## config.mk

```make
export PLATFORM = ihp-sg13g2
export DESIGN_NAME = mem_access_stage
export DESIGN_NICKNAME = d
export VERILOG_FILES = /design/src/rtl/mem_access_stage.sv
export SDC_FILE = /design/constraint.sdc
export NUM_CORES = 1
export LEC_CHECK = 0
export BUFFER_PORTS_ARGS = -buffer_cell sg13g2_buf_2
export CORE_MARGIN = 35
export CORE_UTILIZATION = 49
export CTS_BUF_LIST = sg13g2_buf_2 sg13g2_buf_4 sg13g2_buf_8
export DETAILED_ROUTE_END_ITERATION = 6
export GPL_TIMING_DRIVEN = 0
export HOLD_SLACK_MARGIN = 0.05
export PLACE_DENSITY_LB_ADDON = 0.2
export SYNTH_ARGS = -nofsm -noshare
export SYNTH_HDL_FRONTEND = slang
export SYNTH_SLANG_ARGS = --single-unit
```

## constraint.sdc

```tcl
create_clock -name clk -period 2.8 [get_ports clk]
set_clock_uncertainty 0.2 [all_clocks]
set_input_delay 0 -clock clk [delete_from_list [all_inputs] [get_ports clk]]
set_output_delay 0 -clock clk [all_outputs]
set_load 0.03 [all_outputs]
```

## src/rtl/mem_access_stage.sv

```systemverilog
// Memory-access pipeline stage: ALU passthrough, data-memory loads/stores, MEM forwarding bundle.
// Optional macro MEM_MISALIGN_CHECK_EN enables alignment checking of H/W accesses.
module mem_access_stage #(
  parameter int unsigned XLEN   = 32,
  parameter int unsigned REG_AW = 5
) (
  input  logic              clk,
  input  logic              rst,
  input  logic              ex_valid,
  output logic              ex_ready,
  input  logic [XLEN-1:0]   ex_alu_result,
  input  logic [XLEN-1:0]   ex_store_data,
  input  logic [REG_AW-1:0] ex_rd,
  input  logic              ex_reg_write,
  input  logic              ex_mem_read,
  input  logic              ex_mem_write,
  input  logic [2:0]        ex_funct3,
  output logic              dmem_req,
  output logic              dmem_we,
  output logic [XLEN-1:0]   dmem_addr,
  output logic [XLEN-1:0]   dmem_wdata,
  output logic [3:0]        dmem_be,
  input  logic              dmem_gnt,
  input  logic              dmem_rvalid,
  input  logic [XLEN-1:0]   dmem_rdata,
  output logic [REG_AW-1:0] fwd_rd,
  output logic              fwd_reg_write,
  output logic [XLEN-1:0]   fwd_alu_result,
  output logic              wb_valid,
  output logic [REG_AW-1:0] wb_rd,
  output logic              wb_reg_write,
  output logic [XLEN-1:0]   wb_data,
  output logic              misalign_err
);

  localparam int unsigned BE_W = 4;
  localparam int unsigned F3_W = 3;

  typedef enum logic [1:0] {IDLE, REQ, WAIT_RD} stateT;

  stateT             state, stateNext;
  logic              exReadyNext, dmemReqNext, dmemWeNext;
  logic [XLEN-1:0]   dmemAddrNext, dmemWdataNext;
  logic [BE_W-1:0]   dmemBeNext;
  logic [REG_AW-1:0] fwdRdNext, wbRdNext;
  logic              fwdRegWriteNext, wbValidNext, wbRegWriteNext, misalignErrNext;
  logic [XLEN-1:0]   fwdAluResultNext, wbDataNext;
  logic              heldRegWrite, heldRegWriteNext;
  logic [F3_W-1:0]   heldFunct3, heldFunct3Next;

  logic              exMemOp, exMisaligned;
  logic [1:0]        exOffset;
  logic [BE_W-1:0]   beBase, exBe;
  logic [XLEN-1:0]   exWdata;

  assign exMemOp  = ex_mem_read | ex_mem_write;
  assign exOffset = ex_alu_result[1:0];
  // Shifting a 4-bit mask drops enables that fall past byte 3.
  assign exBe     = beBase << exOffset;

  // Byte-lane mask and lane-positioned store data.
  always_comb begin
    beBase  = 4'b1111;
    exWdata = ex_store_data << {exOffset, 3'b000};
    case (ex_funct3[1:0])
      2'b00: begin
        beBase  = 4'b0001;
        exWdata = XLEN'({4{ex_store_data[7:0]}});
      end
      2'b01: begin
        beBase  = 4'b0011;
        exWdata = XLEN'({2{ex_store_data[15:0]}}) << {exOffset[0], 3'b000};
      end
      default: ;
    endcase
  end

`ifdef MEM_MISALIGN_CHECK_EN
  always_comb begin
    case (ex_funct3[1:0])
      2'b00:   exMisaligned = 1'b0;
      2'b01:   exMisaligned = exOffset[0];
      default: exMisaligned = |exOffset;
    endcase
  end
`else
  assign exMisaligned = 1'b0;
`endif

  // Lane select and sign/zero extension of the returned load word.
  function automatic logic [XLEN-1:0] formatLoad(input logic [XLEN-1:0] rdata,
                                                 input logic [1:0] offset,
                                                 input logic [F3_W-1:0] funct3);
    logic [XLEN-1:0] shifted;
    shifted = rdata >> {offset, 3'b000};
    case (funct3[1:0])
      2'b00:   formatLoad = funct3[2] ? {{(XLEN-8){1'b0}}, shifted[7:0]}
                                      : {{(XLEN-8){shifted[7]}}, shifted[7:0]};
      2'b01:   formatLoad = funct3[2] ? {{(XLEN-16){1'b0}}, shifted[15:0]}
                                      : {{(XLEN-16){shifted[15]}}, shifted[15:0]};
      default: formatLoad = shifted;
    endcase
  endfunction

  // Next-state and next-output logic.
  always_comb begin
    stateNext        = state;
    dmemReqNext      = dmem_req;
    dmemWeNext       = dmem_we;
    dmemAddrNext     = dmem_addr;
    dmemWdataNext    = dmem_wdata;
    dmemBeNext       = dmem_be;
    fwdRdNext        = fwd_rd;
    fwdRegWriteNext  = fwd_reg_write;
    fwdAluResultNext = fwd_alu_result;
    heldRegWriteNext = heldRegWrite;
    heldFunct3Next   = heldFunct3;
    wbValidNext      = 1'b0;
    wbRdNext         = wb_rd;
    wbRegWriteNext   = wb_reg_write;
    wbDataNext       = wb_data;
    misalignErrNext  = 1'b0;

    case (state)
      IDLE: begin
        if (ex_valid && ex_ready) begin
          fwdRdNext        = ex_rd;
          fwdRegWriteNext  = ex_reg_write && !ex_mem_read;
          fwdAluResultNext = ex_alu_result;
          heldRegWriteNext = ex_reg_write;
          heldFunct3Next   = ex_funct3;
          if (exMemOp && exMisaligned) begin
            misalignErrNext = 1'b1;
            wbValidNext     = 1'b1;
            wbRegWriteNext  = 1'b0;
            wbRdNext        = '0;
            wbDataNext      = ex_alu_result;
          end else if (exMemOp) begin
            stateNext     = REQ;
            dmemReqNext   = 1'b1;
            dmemWeNext    = ex_mem_write;
            dmemAddrNext  = {ex_alu_result[XLEN-1:2], 2'b00};
            dmemBeNext    = exBe;
            dmemWdataNext = exWdata;
          end else begin
            wbValidNext    = 1'b1;
            wbRegWriteNext = ex_reg_write;
            wbRdNext       = ex_reg_write ? ex_rd : '0;
            wbDataNext     = ex_alu_result;
          end
        end
      end
      REQ: begin
        if (dmem_gnt) begin
          dmemReqNext = 1'b0;
          if (dmem_we) begin
            stateNext      = IDLE;
            wbValidNext    = 1'b1;
            wbRegWriteNext = 1'b0;
            wbRdNext       = '0;
            wbDataNext     = fwd_alu_result;
          end else begin
            stateNext = WAIT_RD;
          end
        end
      end
      WAIT_RD: begin
        if (dmem_rvalid) begin
          stateNext      = IDLE;
          wbValidNext    = 1'b1;
          wbRegWriteNext = heldRegWrite;
          wbRdNext       = heldRegWrite ? fwd_rd : '0;
          wbDataNext     = formatLoad(dmem_rdata, fwd_alu_result[1:0], heldFunct3);
        end
      end
      default: stateNext = IDLE;
    endcase

    exReadyNext = (stateNext == IDLE);
  end

  // State and registered outputs.
  always_ff @(posedge clk or posedge rst) begin
    if (rst) begin
      state          <= IDLE;
      ex_ready       <= 1'b1;
      dmem_req       <= 1'b0;
      dmem_we        <= 1'b0;
      dmem_addr      <= '0;
      dmem_wdata     <= '0;
      dmem_be        <= '0;
      fwd_rd         <= '0;
      fwd_reg_write  <= 1'b0;
      fwd_alu_result <= '0;
      heldRegWrite   <= 1'b0;
      heldFunct3     <= '0;
      wb_valid       <= 1'b0;
      wb_rd          <= '0;
      wb_reg_write   <= 1'b0;
      wb_data        <= '0;
      misalign_err   <= 1'b0;
    end else begin
      state          <= stateNext;
      ex_ready       <= exReadyNext;
      dmem_req       <= dmemReqNext;
      dmem_we        <= dmemWeNext;
      dmem_addr      <= dmemAddrNext;
      dmem_wdata     <= dmemWdataNext;
      dmem_be        <= dmemBeNext;
      fwd_rd         <= fwdRdNext;
      fwd_reg_write  <= fwdRegWriteNext;
      fwd_alu_result <= fwdAluResultNext;
      heldRegWrite   <= heldRegWriteNext;
      heldFunct3     <= heldFunct3Next;
      wb_valid       <= wbValidNext;
      wb_rd          <= wbRdNext;
      wb_reg_write   <= wbRegWriteNext;
      wb_data        <= wbDataNext;
      misalign_err   <= misalignErrNext;
    end
  end

endmodule

```

## ihp-sg13g2_excerpts/config.mk

```make
# From ihp-sg13g2/config.mk (excerpt)
# The design's config.mk overrides what is set with ?=.
export DONT_USE_CELLS += \
sg13g2_lgcp_1 \
sg13g2_sighold \
sg13g2_slgcp_1 \
sg13g2_dfrbp_2
export IO_PLACER_V ?= Metal2
export IO_PLACER_H ?= Metal3
export CORE_MARGIN ?= 17.5
export PLACE_DENSITY ?= 0.65
export MIN_ROUTING_LAYER    ?= Metal2
export MAX_ROUTING_LAYER    ?= Metal5
```

## ihp-sg13g2_excerpts/tech.lef

```lef
# From ihp-sg13g2/lef/sg13g2_tech.lef (excerpt)
LAYER Metal2
  TYPE ROUTING ;
  DIRECTION VERTICAL ;
  PITCH 0.48 ;
  WIDTH 0.20 ;
END Metal2
LAYER Metal3
  TYPE ROUTING ;
  DIRECTION HORIZONTAL ;
  PITCH 0.42 ;
  WIDTH 0.20 ;
END Metal3
LAYER Metal4
  TYPE ROUTING ;
  DIRECTION VERTICAL ;
  PITCH 0.48 ;
  WIDTH 0.20 ;
END Metal4
LAYER Metal5
  TYPE ROUTING ;
  DIRECTION HORIZONTAL ;
  PITCH 0.42 ;
  WIDTH 0.20 ;
END Metal5
# From ihp-sg13g2/lef/sg13g2_stdcell.lef (excerpt)
SITE CoreSite
  CLASS CORE ;
  SIZE 0.48 BY 3.78 ;
END CoreSite
```

## ihp-sg13g2_excerpts/setRC.tcl

```tcl
# From ihp-sg13g2/setRC.tcl (excerpt)
# kohm/um and pF/um, for estimates until the routed wires are extracted.
set_layer_rc -layer Metal2 -resistance 2.53519E-03 -capacitance 1.69121E-04
set_layer_rc -layer Metal3 -resistance 1.54329E-03 -capacitance 1.82832E-04
set_layer_rc -layer Metal4 -resistance 6.31424E-04 -capacitance 1.66454E-04
set_layer_rc -layer Metal5 -resistance 6.84051E-04 -capacitance 8.57431E-05
set_wire_rc -signal -resistance 2.07259E-03 -capacitance 1.73072E-04
set_wire_rc -clock -resistance 2.48603E-03 -capacitance 1.44812E-04
```

## ihp-sg13g2_excerpts/cells.lib

```liberty
/* An excerpt, not the whole library; the values are those that the flow read. Cells: for some kinds
   of gate, the type with the most instances after synthesis of the first run. Some cells of the
   worst setup path after layout of the first run are included. Some of that path's arcs have their
   delay table, with only the index points near the path's slews and loads. Of an arc's conditions,
   only those that set its delay on the path are kept. Other cells, attributes and tables are
   omitted. */
/* ihp-sg13g2/lib/sg13g2_stdcell_typ_1p20V_25C.lib */
library (sg13g2_stdcell_typ_1p20V_25C) {
  delay_model : table_lookup;
  capacitive_load_unit (1,pf);
  leakage_power_unit : "1pW";
  time_unit : "1ns";
  voltage_unit : "1V";
  nom_temperature : 25;
  nom_voltage : 1.2;
  operating_conditions (sg13g2_stdcell_typ_1p20V_25C) {
    process : 1;
    temperature : 25;
    voltage : 1.2;
  }
  lu_table_template (TIMING_DELAY_7x7ds1) {
    variable_1 : input_net_transition;
    variable_2 : total_output_net_capacitance;
  }
  cell (sg13g2_a22oi_1) {
    area : 10.8486;
    cell_leakage_power : 138.865;
    pin (Y) {
      direction : "output";
      function : "!((A1*A2)+(B1*B2))";
      max_capacitance : 0.3;
    }
    pin (A1) {
      direction : "input";
      capacitance : 0.00310361;
      rise_capacitance : 0.00308057;
      fall_capacitance : 0.00312665;
    }
    pin (A2) {
      direction : "input";
      capacitance : 0.00309569;
      rise_capacitance : 0.00314706;
      fall_capacitance : 0.00304433;
    }
    pin (B1) {
      direction : "input";
      capacitance : 0.00303787;
      rise_capacitance : 0.00317505;
      fall_capacitance : 0.0029007;
    }
    pin (B2) {
      direction : "input";
      capacitance : 0.00301539;
      rise_capacitance : 0.00307879;
      fall_capacitance : 0.002952;
    }
  }
  cell (sg13g2_buf_1) {
    area : 7.2576;
    pin (X) {
      direction : "output";
      function : "A";
      max_capacitance : 0.3;
      timing () {
        related_pin : "A";
        timing_sense : positive_unate;
        timing_type : combinational;
        cell_rise (TIMING_DELAY_7x7ds1) {
          index_1 ("0.0186, 0.0966");
          index_2 ("0.039, 0.0648, 0.108, 0.18");
          values ( \
            "0.158891, 0.230819, 0.350969, 0.551218", \
            "0.192875, 0.26469, 0.385024, 0.585176" \
          );
        }
      }
    }
    pin (A) {
      direction : "input";
      capacitance : 0.00226339;
      rise_capacitance : 0.00229273;
      fall_capacitance : 0.00223405;
    }
  }
  cell (sg13g2_dfrbpq_1) {
    area : 48.9888;
    cell_leakage_power : 510.516;
    pin (Q) {
      direction : "output";
      function : "IQ";
      max_capacitance : 0.3;
      timing () {
        related_pin : "CLK";
        timing_sense : non_unate;
        timing_type : rising_edge;
        cell_rise (TIMING_DELAY_7x7ds1) {
          index_1 ("0.0186, 0.0966");
          index_2 ("0.001, 0.0234");
          values ( \
            "0.156312, 0.221556", \
            "0.193883, 0.259702" \
          );
        }
      }
    }
    pin (CLK) {
      direction : "input";
      capacitance : 0.00276968;
      rise_capacitance : 0.00296935;
      fall_capacitance : 0.00253673;
    }
    pin (D) {
      direction : "input";
      capacitance : 0.00141962;
      rise_capacitance : 0.00140953;
      fall_capacitance : 0.00142972;
    }
    pin (RESET_B) {
      direction : "input";
      capacitance : 0.00508666;
      rise_capacitance : 0.00509659;
      fall_capacitance : 0.00507838;
    }
    ff (IQ,IQN) {
      clear : "RESET_B'";
      clocked_on : "CLK";
      next_state : "D";
    }
  }
  cell (sg13g2_mux2_1) {
    area : 18.144;
    cell_leakage_power : 246.339;
    pin (X) {
      direction : "output";
      function : "(!S*A0)+(S*A1)";
      max_capacitance : 0.3;
      timing () {
        related_pin : "A1";
        timing_sense : positive_unate;
        timing_type : combinational;
        cell_rise (TIMING_DELAY_7x7ds1) {
          index_1 ("0.0186, 0.0966, 0.174");
          index_2 ("0.001, 0.0234, 0.039");
          values ( \
            "0.0739772, 0.147182, 0.190821", \
            "0.10688, 0.181721, 0.225516", \
            "0.128941, 0.206308, 0.25024" \
          );
        }
      }
    }
    pin (A0) {
      direction : "input";
      capacitance : 0.00278055;
      rise_capacitance : 0.00282301;
      fall_capacitance : 0.00273808;
    }
    pin (A1) {
      direction : "input";
      capacitance : 0.00288461;
      rise_capacitance : 0.0029269;
      fall_capacitance : 0.00284232;
    }
    pin (S) {
      direction : "input";
      capacitance : 0.00505031;
      rise_capacitance : 0.00509659;
      fall_capacitance : 0.00500403;
    }
  }
  cell (sg13g2_nand2_1) {
    area : 7.2576;
    cell_leakage_power : 81.2456;
    pin (Y) {
      direction : "output";
      function : "!(A*B)";
      max_capacitance : 0.3;
    }
    pin (A) {
      direction : "input";
      capacitance : 0.00288593;
      rise_capacitance : 0.00292764;
      fall_capacitance : 0.00284422;
    }
    pin (B) {
      direction : "input";
      capacitance : 0.00297812;
      rise_capacitance : 0.00309603;
      fall_capacitance : 0.0028602;
    }
  }
  cell (sg13g2_o21ai_1) {
    area : 9.072;
    cell_leakage_power : 126.64;
    pin (Y) {
      direction : "output";
      function : "!((A1+A2)*B1)";
      max_capacitance : 0.3;
    }
    pin (A1) {
      direction : "input";
      capacitance : 0.00337155;
      rise_capacitance : 0.00346418;
      fall_capacitance : 0.00327892;
    }
    pin (A2) {
      direction : "input";
      capacitance : 0.0033406;
      rise_capacitance : 0.00352754;
      fall_capacitance : 0.00315366;
    }
    pin (B1) {
      direction : "input";
      capacitance : 0.00320963;
      rise_capacitance : 0.00329962;
      fall_capacitance : 0.00311964;
    }
  }
  cell (sg13g2_xnor2_1) {
    area : 14.5152;
    pin (Y) {
      direction : "output";
      function : "!(A^B)";
      max_capacitance : 0.3;
      timing () {
        related_pin : "B";
        timing_sense : positive_unate;
        timing_type : combinational;
        when : "A";
        cell_rise (TIMING_DELAY_7x7ds1) {
          index_1 ("0.0966, 0.174, 0.3294, 0.6408");
          index_2 ("0.001, 0.0234, 0.039");
          values ( \
            "0.100331, 0.168662, 0.211868", \
            "0.121679, 0.190904, 0.234317", \
            "0.151833, 0.223555, 0.266759", \
            "0.193827, 0.272249, 0.315637" \
          );
        }
      }
    }
    pin (A) {
      direction : "input";
      capacitance : 0.00562179;
      rise_capacitance : 0.00565498;
      fall_capacitance : 0.0055886;
    }
    pin (B) {
      direction : "input";
      capacitance : 0.00508831;
      rise_capacitance : 0.00510961;
      fall_capacitance : 0.00506701;
    }
  }
}
```

# Word level (Yosys, flattened, before mapping)
# Index checks and enable logic that the tools add are counted.
word_totals:
  register_bits: 152
  out_inout_bits: 149
  input_bits: 112
classes:
  reduce_logical: 13
  n_eq_ne: 10
  shift: 4
  n_mux: 41
  n_bitwise: 1
op_table:
  columns: ["cell", "count"]
  rows:
  - ["2-to-1 mux 32 bit", 7]
  - ["case mux 32 bit (2 select lines)", 2]
  - ["case mux 32 bit (3 select lines)", 1]
  - ["2-to-1 mux 5 bit", 7]
  - ["<< shifter 32 x 4 -> 32 bit", 1]
  - ["<< shifter 32 x 5 -> 32 bit", 1]
  - ["right shift 32 x 5 -> 32 bit", 1]
  - ["case mux 5 bit (3 select lines)", 1]
  - ["2-to-1 mux 1 bit", 13]
  - ["inequality test 2 bit, second input constant", 6]
  - ["2-to-1 mux 2 bit", 5]
  - ["logical NOT 2 bit", 4]
  - ["case mux 4 bit (2 select lines)", 1]
  - ["equality test 2 x 1 -> 1 bit, second input constant", 3]
  - ["case mux 1 bit (3 select lines)", 2]
  - ["case mux 2 bit (3 select lines)", 1]
  - ["AND reduction 6 bit", 1]
  - ["AND reduction 4 bit", 1]
  - ["<< shifter 4 x 2 -> 4 bit", 1]
  - ["AND reduction 3 bit", 1]
  - ["nonzero test 3 bit", 1]
  - ["equality test 2 bit, second input constant", 1]
  - ["logical AND 1 bit", 2]
  - ["case mux 1 bit (2 select lines)", 1]
  - ["other kinds (4)", 4]

# Depth between registers and ports, before layout
# Gate-level depths: netlist of the first run.
logic_depth:
  ltp_word: 5
  mapped_depth: 9
  depth_no_buf: 5

# Worst setup path after synthesis of the first run
# Ideal clock, no wire load.
synth_timing:
  path_kind: "register to register"
  startpoint: "register fwd_alu_result[1]"
  endpoint: "register wb_data[11]"
  setup_time_ps: 130
  n_path_buf: 2
  setup_slack_ps: 1447
  synth_period_minus_slack_ps: 1353
  arrival_ps: 1023
  path_stages_with_launch: 7
  path_cell_list: "dfrbpq_1 buf_2 buf_2 mux2_1 a221oi_1 a21o_1 a22oi_1"
synth_via:
  elab_chain_len: 5
  elab_cells_between_ends: 6
synth_rtl:
  columns: ["item", "line", "rtl"]
  rows:
  - ["from (decl)", "28", "output logic [XLEN-1:0] fwd_alu_result,"]
  - ["from (signal assigned)", "212", "fwd_alu_result <= fwdAluResultNext;"]
  - ["right shift 32 x 5 -> 32 bit (*)", "95", "shifted = rdata >> {offset, 3'b000};"]
  - ["2-to-1 mux 32 bit (on tied branches)", "99, 97", null]
  - ["case mux 32 bit (2 select lines) (*)", "96", "case (funct3[1:0])"]
  - ["2-to-1 mux 32 bit (*)", "168", "if (dmem_rvalid) begin"]
  - ["case mux 32 bit (3 select lines) (*)", "124", "case (state)"]
  - ["to (signal assigned)", "218", "wb_data <= wbDataNext;"]
  - ["to (decl)", "32", "output logic [XLEN-1:0] wb_data,"]
# Mark *: on every way between the ends. The rest lies on a longest branch, timed or not. The select of a mux whose other input is x is not followed.
# A chain may end at the register's enable or synchronous reset.

# Worst setup path after layout of the first run
layout_timing:
  startpoint: "register state[0]"
  endpoint: "register wb_data[0]"
layout_via:
  elab_chain_len: 3
  elab_cells_between_ends: 11
layout_rtl:
  columns: ["item", "line", "rtl"]
  rows:
  - ["from (decl)", "41", "stateT state, stateNext;"]
  - ["from (signal assigned)", "203", "state <= stateNext;"]
  - ["equality test 2 bit (tied with other cells)", "124", null]
  - ["inequality test 2 bit (no source line) / nonzero test 3 bit (equally long branches)", null, null]
  - ["AND reduction 6 bit (no source line)", null, null]
# Parallel ways exist; a longest one is shown, timed or not.

# Use of the excerpt's cells after synthesis of the first run
synth_cell_usage:
  columns: ["cell", "count", "area_um2"]
  rows:
  - ["dfrbpq_1", 152, 7446.3]
  - ["mux2_1", 113, 2050.3]
  - ["o21ai_1", 87, 789.3]
  - ["a22oi_1", 75, 813.6]
  - ["nand2_1", 58, 420.9]
  - ["buf_1", 19, 137.9]
  - ["xnor2_1", 1, 14.5]
  - ["other types (27)", 270, 2685.3]
  - ["all cells", 775, 14358.1]

# Slew, load and delay along the final worst setup path of the first run
# Extracted parasitics: loads include the wires, and delays are computed at the effective capacitance, not at the whole load.
layout_path_start:
  path_kind: "register to register"
  launch_clk_at_ns: 0.2995
layout_path_arcs:
  columns: ["cell", "arc", "edge_in_out", "wire_delay_in_ns", "input_slew_ns", "fanout", "load_cap_pF", "cell_delay_ns"]
  rows:
  - ["dfrbpq_1", "CLK to Q", "rise to rise", 0.0000, 0.0246, 1, 0.0046, 0.1695]
  - ["buf_4", "A to X", "rise to rise", 0.0000, 0.0299, 2, 0.0080, 0.0826]
  - ["buf_1", "A to X", "rise to rise", 0.0000, 0.0261, 8, 0.0423, 0.1710]
  - ["buf_8", "A to X", "rise to rise", 0.0004, 0.1770, 3, 0.0197, 0.1266]
  - ["buf_1", "A to X", "rise to rise", 0.0001, 0.0307, 8, 0.0525, 0.2013]
  - ["xnor2_1", "B to Y", "rise to rise", 0.0008, 0.2184, 1, 0.0046, 0.1414]
  - ["buf_4", "A to X", "rise to rise", 0.0000, 0.0976, 3, 0.0306, 0.1371]
  - ["buf_1", "A to X", "rise to rise", 0.0004, 0.0481, 8, 0.0660, 0.2461]
  - ["buf_2", "A to X", "rise to rise", 0.0006, 0.2723, 3, 0.0261, 0.1809]
  - ["buf_1", "A to X", "rise to rise", 0.0001, 0.0692, 8, 0.0496, 0.2098]
  - ["a22oi_1", "A2 to Y", "rise to fall", 0.0012, 0.2067, 1, 0.0041, 0.1217]
  - ["o21ai_1", "B1 to Y", "fall to rise", 0.0000, 0.0843, 1, 0.0061, 0.0675]
  - ["dlygate4sd3_1", "A to X", "rise to rise", 0.0001, 0.1066, 1, 0.0056, 0.4056]
  - ["mux2_1", "A1 to X", "rise to rise", 0.0001, 0.0437, 1, 0.0037, 0.0933]
layout_capture:
  arrival_ns: 2.6578
  t_required_ns: 2.7845
  setup_slack_ns: 0.1267

==> metrics.csv, run 1 <==
metric,value,unit
overflow,0,
viasPerCell,6.57,
drv_fanout,1,
gp_congestion,0.588,
final_area,20900,um2
n_antenna_cell,0,
worst_path_max_delay_cell,dlygate4sd3_1,
drt_wl_total,51.1,mm
ys_seq_elements,152,
grt_setup_unrepaired,no,
drcViolationCount,0,
drt-initial-drc-count,789,
synth_cells,775,
tns,0,ns
place_hpwl,38.5,mm
cp_cell_sequence,buf_4 -> buf_1 -> buf_8 -> buf_1 -> xnor2_1 -> buf_4 -> buf_1 -> buf_2 -> buf_1 -> a22oi_1 -> o21ai_1 -> dlygate4sd3_1 -> mux2_1,
cts.sinks,152,
startpoint_type,flop,
relSlewSlack,0.854,
antenna_found_initial,0,
pre_cts_ws,0.435,ns
grt_max_degree,17,
insertion_delay,0.31,ns
whs_endpoint,dmem_addr[18],
synth_warnings,1,
outcome,"finished, violations left",
wl_per_cell,38.9,um
cp_num_cells,13,
required,2.78,ns
fin_hold_ws,0.0766,ns
synth.yosys.seq_area_share,0.519,
area_growth,45.3,%
max-clock-path-buffers,3,
fin_crit,2.67,ns
path_buf_inv,9,
path_common_cell,buf_1,
synth_area_leader_cell,dfrbpq_1,
leakage,665,nW
die-area,58200,um2
antenna_left,0,
violations,max-fanout violations,
setup_viol_count_final,0,
worst_pin_slew,0.366,ns
reg2reg_slack,0.13,ns
vias,8639,
finalHoldViolations,0,
hold_class,in2reg,
clk_pin_slew,0.03,ns
period_share,0.955,
reg2reg_to,wb_data[0],
die_h,241,um
cts_tree,built,
critPathArrivalTime,2.66,ns
cts-htree-levels,5,
synth_top_area_share,0.519,
ios,261,
rows,44,
firstDrtPassIters,4,
maxCapViolations,0,
dpl_cell_area,17300,um2
numPortBuffers,253,
cts-root-buf,buf_8,
reg2reg_depth,13,
slowest_delay,0.41,ns
slew_viol_final,0,
timing.rr.start,state[0],
start_util,0.505,
p_per_area,548,nW/um2
avgSynthCellArea,18.5,um2
final_nets,1421,
grtUsageTotal,0.112,
taps,0,
critPathKind,reg2reg,
critical-path-top-delay-family,buffers and inverters,
ir_drop,13.5,mV
core_area,28400,um2
die_x,241,um
synth_cell_types,34,
hold_depth,3,
grt_first_pass_wirelength,71.9,mm
setup_ws,0.127,ns
synth_area_leaders,"dfrbpq_1 52%, mux2_1 14%, a22oi_1 5.7%, o21ai_1 5.5%, nand2_1 2.9%",
cp-end-kind,flop,
cp_max_fo,8,
postLayoutCoreUtil,0.734,
cts_setup_buffers,0,
netlist_area,14400,um2
numCtsBuffers,49,
drive_above_1_share,0.275,
worstHoldStart,ex_alu_result[18],
grt_pass1_vias,8611,
fmax,374,MHz
layer usage:
metal   wire length (um)  up-vias  global-route usage
Metal5                89        -                   0
Metal3             22500      532               0.177
Metal2             24300     4118               0.270
Metal1                 -     3979                   -
Metal4              4200       10              0.0113
sequential cells by signal (all words and copies together) (netlist names):
signal / flops
wb_rd: 5
heldFunct3: 3
ex_ready: 1
wb_valid: 1
fwd_reg_write: 1
dmem_we: 1
dmem_addr: 30
heldRegWrite: 1
fwd_rd: 5
wb_data: 32
dmem_be: 4
fwd_alu_result: 32
wb_reg_write: 1
dmem_req: 1
state: 2
dmem_wdata: 32
tightest hold or removal path, cell delays in order:
cell,delay (ns)
dlygate4sd3_1,0.34
buf_2,0.09
mux2_1,0.09
cells by family after synthesis:
| kind of cell | share of synthesized area |
|---|---|
| multiplexers | 0.148 |
| other | 0.000505 |
| buffers and inverters | 0.0705 |
| AND/OR/NAND/NOR | 0.0919 |
| AO/OA/AOI/OAI | 0.169 |
| flip-flops | 0.519 |
| XOR/XNOR | 0.00101 |
worst max-delay path by stage:
stage / from / endpoint / slack, ns
after floorplan: rst / dmem_addr[10] / 1.07
after global placement: rst / dmem_addr[10] / 0.39
after detailed placement: state[0] / wb_data[15] / 0.44
after CTS: state[0] / wb_data[0] / 0.17
after global routing: state[0] / wb_data[0] / 0.04
final: state[0] / wb_data[0] / 0.13
layout by cell type, fill, tap and decap left out, drive strengths merged:
| cell | instances |
|---|---|
| a221oi | 19 |
| nor2 | 9 |
| dlygate4sd3 | 148 |
| xnor2 | 1 |
| nor3 | 16 |
| nand4 | 1 |
| a21oi | 38 |
| tielo | 3 |
| dfrbpq | 152 |
| and2 | 10 |
| nor2b | 12 |
| mux2 | 113 |
| nand3 | 13 |
| nand3b | 11 |
| inv | 57 |
| or3 | 1 |
| or2 | 2 |
| nand2b | 16 |
| mux4 | 2 |
| a21o | 16 |
| a22oi | 75 |
| nand2 | 59 |
| buf | 453 |
| and3 | 1 |
| o21ai | 87 |
cells in the mapped netlist:
cell type,number
buf_8,4
inv_2,1
o21ai_1,87
nor2_1,8
mux4_1,2
nand3_1,13
nand3b_1,11
nor2b_1,11
buf_1,19
a22oi_1,75
or2_1,2
a21o_1,16
or3_1,1
and2_1,10
nand4_1,1
buf_4,14
nand2_2,1
nand2b_2,1
mux2_1,113
tielo,1
nor3_2,1
nor3_1,15
inv_1,48
nand2b_1,15
nand2_1,58
a221oi_1,19
a21oi_2,1
and3_1,1
dfrbpq_1,152
nor2_2,1
buf_2,34
xnor2_1,1
a21oi_1,37
nor2b_2,1
report_power, final:
part           switching, mW  internal (mW)
logic                   2.68           1.96
registers              0.403           4.38
clock network          0.725           1.29
total                   3.80           7.63
cell type report:
type / instances / area, um2
Clock inverter: 8 / 43.5
Buffer: 71 / 744
Sequential cell: 152 / 7450
Timing Repair Buffer: 481 / 5290
Inverter: 49 / 270
Multi-Input combinational cell: 502 / 5890
Fill cell: 1231 / 7550
Tie cell: 3 / 21.8
Clock buffer: 49 / 1160
per-stage QoR:
| stage | instances | total power, mW |
|---|---|---|
| final | 1315 | 11.4 |
| after global routing | 1315 | 11.9 |
| after CTS | 1315 | 11.4 |
| after detailed placement | 1110 | 9.07 |
| after global placement | 1030 | 8.85 |
| after floorplan | 777 | 7.35 |
timing repair:
item,CTS,global route
resized for setup,0,0
endpoints found under the hold margin,153,0
hold buffers,148,0
(Power assumes the default switching activity.)
==> run 2: changes to the inputs <==
--- a/config.mk
+++ b/config.mk
@@ -6,7 +6,6 @@
 export NUM_CORES = 1
 export LEC_CHECK = 0
 export BUFFER_PORTS_ARGS = -buffer_cell sg13g2_buf_2
-export CORE_MARGIN = 35
 export CORE_UTILIZATION = 49
 export CTS_BUF_LIST = sg13g2_buf_2 sg13g2_buf_4 sg13g2_buf_8
 export DETAILED_ROUTE_END_ITERATION = 6
==> metrics.csv, run 2 (synthesized netlist as in run 1, its figures left out) <==
metric,value,unit,change
wl_per_cell,34.3,um,-12%
area_growth,46.2,%,
relSlewSlack,0.849,,-0.00467
reg.largest.list,"dmem_wdata x32, fwd_alu_result x32, wb_data x32",,
p_seq_frac,0.422,,+0.004
cts-root-buf,buf_8,,
antenna_found_initial,0,,unchanged
tns,0,ns,unchanged
p_clk_frac,0.176,,about the same
cts_setup_buffers,0,,unchanged
required,2.79,ns,about the same
critPathKind,reg2reg,,
ir_drop,6.94,mV,-48%
violations,max-fanout violations,,
period_share,0.927,,-0.0275
n_antenna_cell,0,,unchanged
p_per_area,540,nW/um2,-1.4%
layout_commonest_cell,buf_2,,
fin_hold_ws,0.0702,ns,-0.00640 ns
outcome,"finished, violations left",,
place_hpwl,33.6,mm,-13%
p_sw_frac,0.326,,-0.00694
fmax,385,MHz,+3.0%
drcViolationCount,0,,unchanged
gp_congestion,0.587,,-0.14%
regArea,7450,um2,unchanged
fin_crit,2.60,ns,-0.0770 ns
grt_setup_unrepaired,no,,
ios,261,,unchanged
final_cell_mix,"287 x buf_2, 156 x dlygate4sd3_1, 152 x dfrbpq_1",,
grt_first_pass_wirelength,65.8,mm,-8.5%
hold_class,in2reg,,
rows,44,,unchanged
numCtsBuffers,49,,unchanged
overflow,0,,unchanged
p_total,11.3,mW,-0.82%
p_int,7.64,mW,+0.21%
grtUsageTotal,0.139,,+0.0274
critPathArrivalTime,2.58,ns,-0.08 ns
cts_tree,built,,
drive_above_1_share,0.274,,-0.00166
drt_wl_total,45.4,mm,-11%
vias,8408,,-2.7%
start_util,0.505,,unchanged
viasPerCell,6.36,,-3.3%
finalHoldViolations,0,,unchanged
max-clock-path-buffers,3,,unchanged
die_x,206,um,-15%
drt-initial-drc-count,736,,-6.7%
combPwrFrac,0.402,,-0.004
leakage,670,nW,+0.84%
taps,0,,unchanged
nFillCells,1190,,-3.3%
startpoint_type,flop,,
antenna_left,0,,unchanged
setup_viol_count_final,0,,unchanged
die-area,42500,um2,-27%
cts-htree-levels,5,,unchanged
cp-end-kind,flop,,
drv_fanout,1,,unchanged
firstDrtPassIters,5,,+1
cts.sinks,152,,unchanged
switchingPower,3.69,mW,-2.9%
final_nets,1429,,+0.56%
clk_pin_slew,0.03,ns,about the same
cp_max_fo,8,,unchanged
grt_max_degree,17,,unchanged
grt_pass1_vias,8494,,-1.4%
die_h,206,um,-15%
core_area,28400,um2,unchanged
insertion_delay,0.31,ns,about the same
worst_pin_slew,0.378,ns,+0.0117 ns
multi_input_area,5890,um2,unchanged
maxCapViolations,0,,unchanged
slew_viol_final,0,,unchanged
numPortBuffers,253,,unchanged
==> run 2: cell count changes in the layout (fill, tap and decap cells not counted) <==
cell and change:
dlygate4sd3_1 +8
==> run 2: layout make-up <==
cell class	instances	share of cell area
Clock buffer	49	0.0550
Timing Repair Buffer	489	0.258
Sequential cell	152	0.355
Clock inverter	8	0.00207
Buffer	71	0.0354
Multi-Input combinational cell	502	0.281
Tie cell	3	0.00104
Inverter	49	0.0129
==> run 2: what timing repair did <==
action / CTS / global route
endpoints found under the hold margin: 153 / 0
hold buffers: 156 / 0
gates resized for setup: 0 / 0
endpoints found under the setup margin: 0 / 0
==> run 2: worst max-delay path, cell delays in order (launching register included) <==
cell	delay (ns)
dfrbpq_1	0.17
buf_4	0.08
buf_1	0.16
buf_8	0.12
buf_1	0.18
xnor2_1	0.14
buf_4	0.13
buf_1	0.22
buf_2	0.16
buf_1	0.21
a22oi_1	0.13
o21ai_1	0.06
dlygate4sd3_1	0.40
mux2_1	0.09
==> run 2: routing by layer <==
| metal | vias to the layer above | routed length, um | global-route usage |
|---|---|---|---|
| Metal5 | - | 27 | 0 |
| Metal3 | 393 | 20000 | 0.215 |
| Metal1 | 3985 | - | - |
| Metal4 | 7 | 2740 | 0.00647 |
| Metal2 | 4023 | 22600 | 0.350 |
==> run 2: power groups by stage <==
stage	sequential (mW)	clock (mW)	combinational, mW
finish	4.78	2.00	4.56
global route	4.86	2.09	4.82
CTS	4.77	1.99	4.50
detailed placement	4.78	0	4.19
global placement	4.76	0	3.99
floorplan	5.61	0	1.74
==> run 2: worst paths after layout <==
path | slack, ns | startpoint | to | depth (start not counted)
worst max-delay path | 0.20 | state[0] | wb_data[0] | 13
worst min-delay path | 0.07 | ex_funct3[2] | heldFunct3[2] | 4
worst max register to register | 0.20 | state[0] | wb_data[0] | 13
worst min register to register | 0.08 | dmem_wdata[0] | dmem_wdata[0] | 2
max in group asynchronous | 1.39 | rst | fwd_rd[3] | 7
min in group asynchronous | 0.25 | rst | wb_data[4] | 4
==> run 2: metrics by stage <==
step | util | setup slack (ns) | cell area [um2] | cells
after global routing | 0.739 | 0.0459 | 21000 | 1323
after detailed placement | 0.607 | 0.525 | 17300 | 1110
after floorplan | - | 1.07 | 14400 | 777
after global placement | 0.587 | 0.398 | 16700 | 1030
after CTS | 0.739 | 0.215 | 21000 | 1323
final | 0.739 | 0.204 | 21000 | 1323
==> run 3: changes to the inputs <==
--- a/config.mk
+++ b/config.mk
@@ -6,8 +6,7 @@
 export NUM_CORES = 1
 export LEC_CHECK = 0
 export BUFFER_PORTS_ARGS = -buffer_cell sg13g2_buf_2
-export CORE_UTILIZATION = 49
-export CTS_BUF_LIST = sg13g2_buf_2 sg13g2_buf_4 sg13g2_buf_8
+export CORE_UTILIZATION = 48
 export DETAILED_ROUTE_END_ITERATION = 6
 export GPL_TIMING_DRIVEN = 0
 export HOLD_SLACK_MARGIN = 0.05
==> metrics.csv, run 3 (synthesized netlist as in run 1, its figures left out) <==
metric,value,unit,change
drt-initial-drc-count,741,,+0.68%
grtUsageTotal,0.146,,+0.00660
reg2reg_slack,0.28,ns,+0.08 ns
start_util,0.490,,-0.0154
wl_per_cell,35.2,um,+2.6%
path_common_cell,dlygate4sd3_1,,
final_nets,1482,,+3.7%
critPathArrivalTime,2.70,ns,+0.12 ns
pre_cts_ws,0.471,ns,-0.0540 ns
period_share,0.950,,+0.0226
p_per_area,541,nW/um2,+0.16%
fmax,376,MHz,-2.4%
antenna_found_initial,0,,unchanged
startpoint_type,primary input,,
finalHoldViolations,0,,unchanged
cts-htree-levels,5,,unchanged
wl_metal3,20.4,mm,+2.1%
overflow,0,,unchanged
metal2Wirelength,24.1,mm,+6.6%
area_growth,54.6,%,
fin_hold_ws,0.0826,ns,+0.0123 ns
n_antenna_cell,0,,unchanged
die_x,208,um,+0.86%
relSlewSlack,0.859,,+0.00945
numCtsBuffers,49,,unchanged
metal4_usage,0.0123,,+0.00583
cp_max_fo,8,,unchanged
fin_crit,2.66,ns,+0.0633 ns
violations,max-fanout violations,,
outcome,"finished, violations left",,
regArea,7450,um2,unchanged
setup_ws,0.140,ns,-0.0633 ns
cp-end-kind,flop,,
die-area,43300,um2,+1.7%
postLayoutCoreUtil,0.757,,+0.0183
taps,0,,unchanged
drive_above_1_share,0.263,,-0.0105
top_usage_layer,Metal2,,
grt_max_degree,17,,unchanged
hold_class,reg2reg,,
leakage,684,nW,+2.0%
viasPerCell,6.45,,+1.4%
worst_path_max_delay_cell,dlygate4sd3_1,,
die_h,208,um,+0.86%
cp_cell_sequence,dlygate4sd3_1 -> buf_2 -> buf_1 -> inv_1 -> buf_1 -> buf_1 -> a21oi_1 -> dlygate4sd3_1 -> o21ai_1 -> dlygate4sd3_1 -> a21oi_1 -> dlygate4sd3_1 -> o21ai_1,,
vias,8870,,+5.5%
setup_viol_count_final,0,,unchanged
place_hpwl,33.6,mm,about the same
firstDrtPassIters,5,,unchanged
grt_pass1_vias,8853,,+4.2%
drv_fanout,1,,unchanged
antenna_left,0,,unchanged
critPathKind,in2reg,,
slowest_delay,0.42,ns,+0.02 ns
wl_metal4,3.86,mm,+41%
clk_pin_slew,0.03,ns,about the same
insertion_delay,0.37,ns,+0.06 ns
layout_commonest_cell,buf_2,,
reg.largest.list,"dmem_wdata x32, fwd_alu_result x32, wb_data x32",,
rows,45,,+2.3%
slew_viol_final,0,,unchanged
max-clock-path-buffers,3,,unchanged
ios,261,,unchanged
critical-path-top-delay-family,buffers and inverters,,
cts_tree,built,,
grt_util_metal2,0.369,,+0.0194
cts-root-buf,buf_8,,
required,2.84,ns,+0.05 ns
gp_congestion,0.585,,-0.36%
ir_drop,10.3,mV,+48%
maxCapViolations,0,,unchanged
numPortBuffers,253,,unchanged
nFillCells,1149,,-3.4%
multi_input_area,5890,um2,unchanged
core_area,29300,um2,+3.1%
tns,0,ns,unchanged
worst_pin_slew,0.354,ns,-0.0237 ns
final_cell_mix,"287 x buf_2, 207 x dlygate4sd3_1, 152 x dfrbpq_1",,
cts.sinks,152,,unchanged
drt_wl_total,48.4,mm,+6.7%
drcViolationCount,0,,unchanged
path_buf_inv,9,,unchanged
grt_first_pass_wirelength,70.0,mm,+6.4%
grt_setup_unrepaired,no,,
grtUsagemetal3,0.219,,+0.00334
run 3: changes by cell type in the layout (fill, tap and decap cells not counted):
cell           previous run  this run
buf_8                    53        37
buf_16                    0        16
dlygate4sd3_1           156       207
buf_1                    99       101
run 3: area by class of cell:
cell class,instances,share of cell area
Tie cell,3,0.000981
Timing Repair Buffer,542,0.283
Clock buffer,49,0.0678
Buffer,71,0.0335
Multi-Input combinational cell,502,0.266
Clock inverter,8,0.00196
Inverter,49,0.0122
Sequential cell,152,0.335
run 3: final timing paths:
| kind | startpoint | end | cells after the start |
|---|---|---|---|
| setup / recovery | ex_alu_result[1] | dmem_wdata[31] | 13 |
| setup reg to reg | state[1] | dmem_wdata[4] | 12 |
| min in group asynchronous | rst | wb_data[8] | 4 |
| hold reg to reg | dmem_wdata[27] | dmem_wdata[27] | 2 |
| hold / removal | dmem_wdata[27] | dmem_wdata[27] | 2 |
| max in group asynchronous | rst | dmem_wdata[4] | 7 |
run 3: repair_timing:
item | in CTS | in global routing
hold buffers | 207 | 0
endpoints found under the hold margin | 160 | 0
setup buffers | 0 | 2
resized for setup | 0 | 0
endpoints found under the setup margin | 0 | 2
run 3: stage by stage:
stage	total power [mW]	instance area, um2	cells
2_1_floorplan	7.35	14400	777
3_3_place_gp	8.75	16700	1030
5_1_grt	12.4	22200	1376
6_report	12.0	22200	1376
4_1_cts	11.8	22200	1374
3_5_place_dp	8.96	17300	1110
run 3: tightest hold or removal path, stage by stage, from the launching register on:
cell      delay [ns]
dfrbpq_1        0.17
nand2_1         0.03
o21ai_1         0.04
run 3: power breakdown:
group	switching, mW	internal [mW]	total (mW)
sequential	0.430	4.38	4.81
combinational	2.63	2.08	4.71
clock	0.779	1.70	2.48
total	3.84	8.16	12.0
run 3: per-layer routing:
metal / vias up / share of wire
Metal1: 4104 / -
Metal2: 4227 / 0.50
Metal3: 533 / 0.42
Metal4: 6 / 0.080
Metal5: - / 0.00066
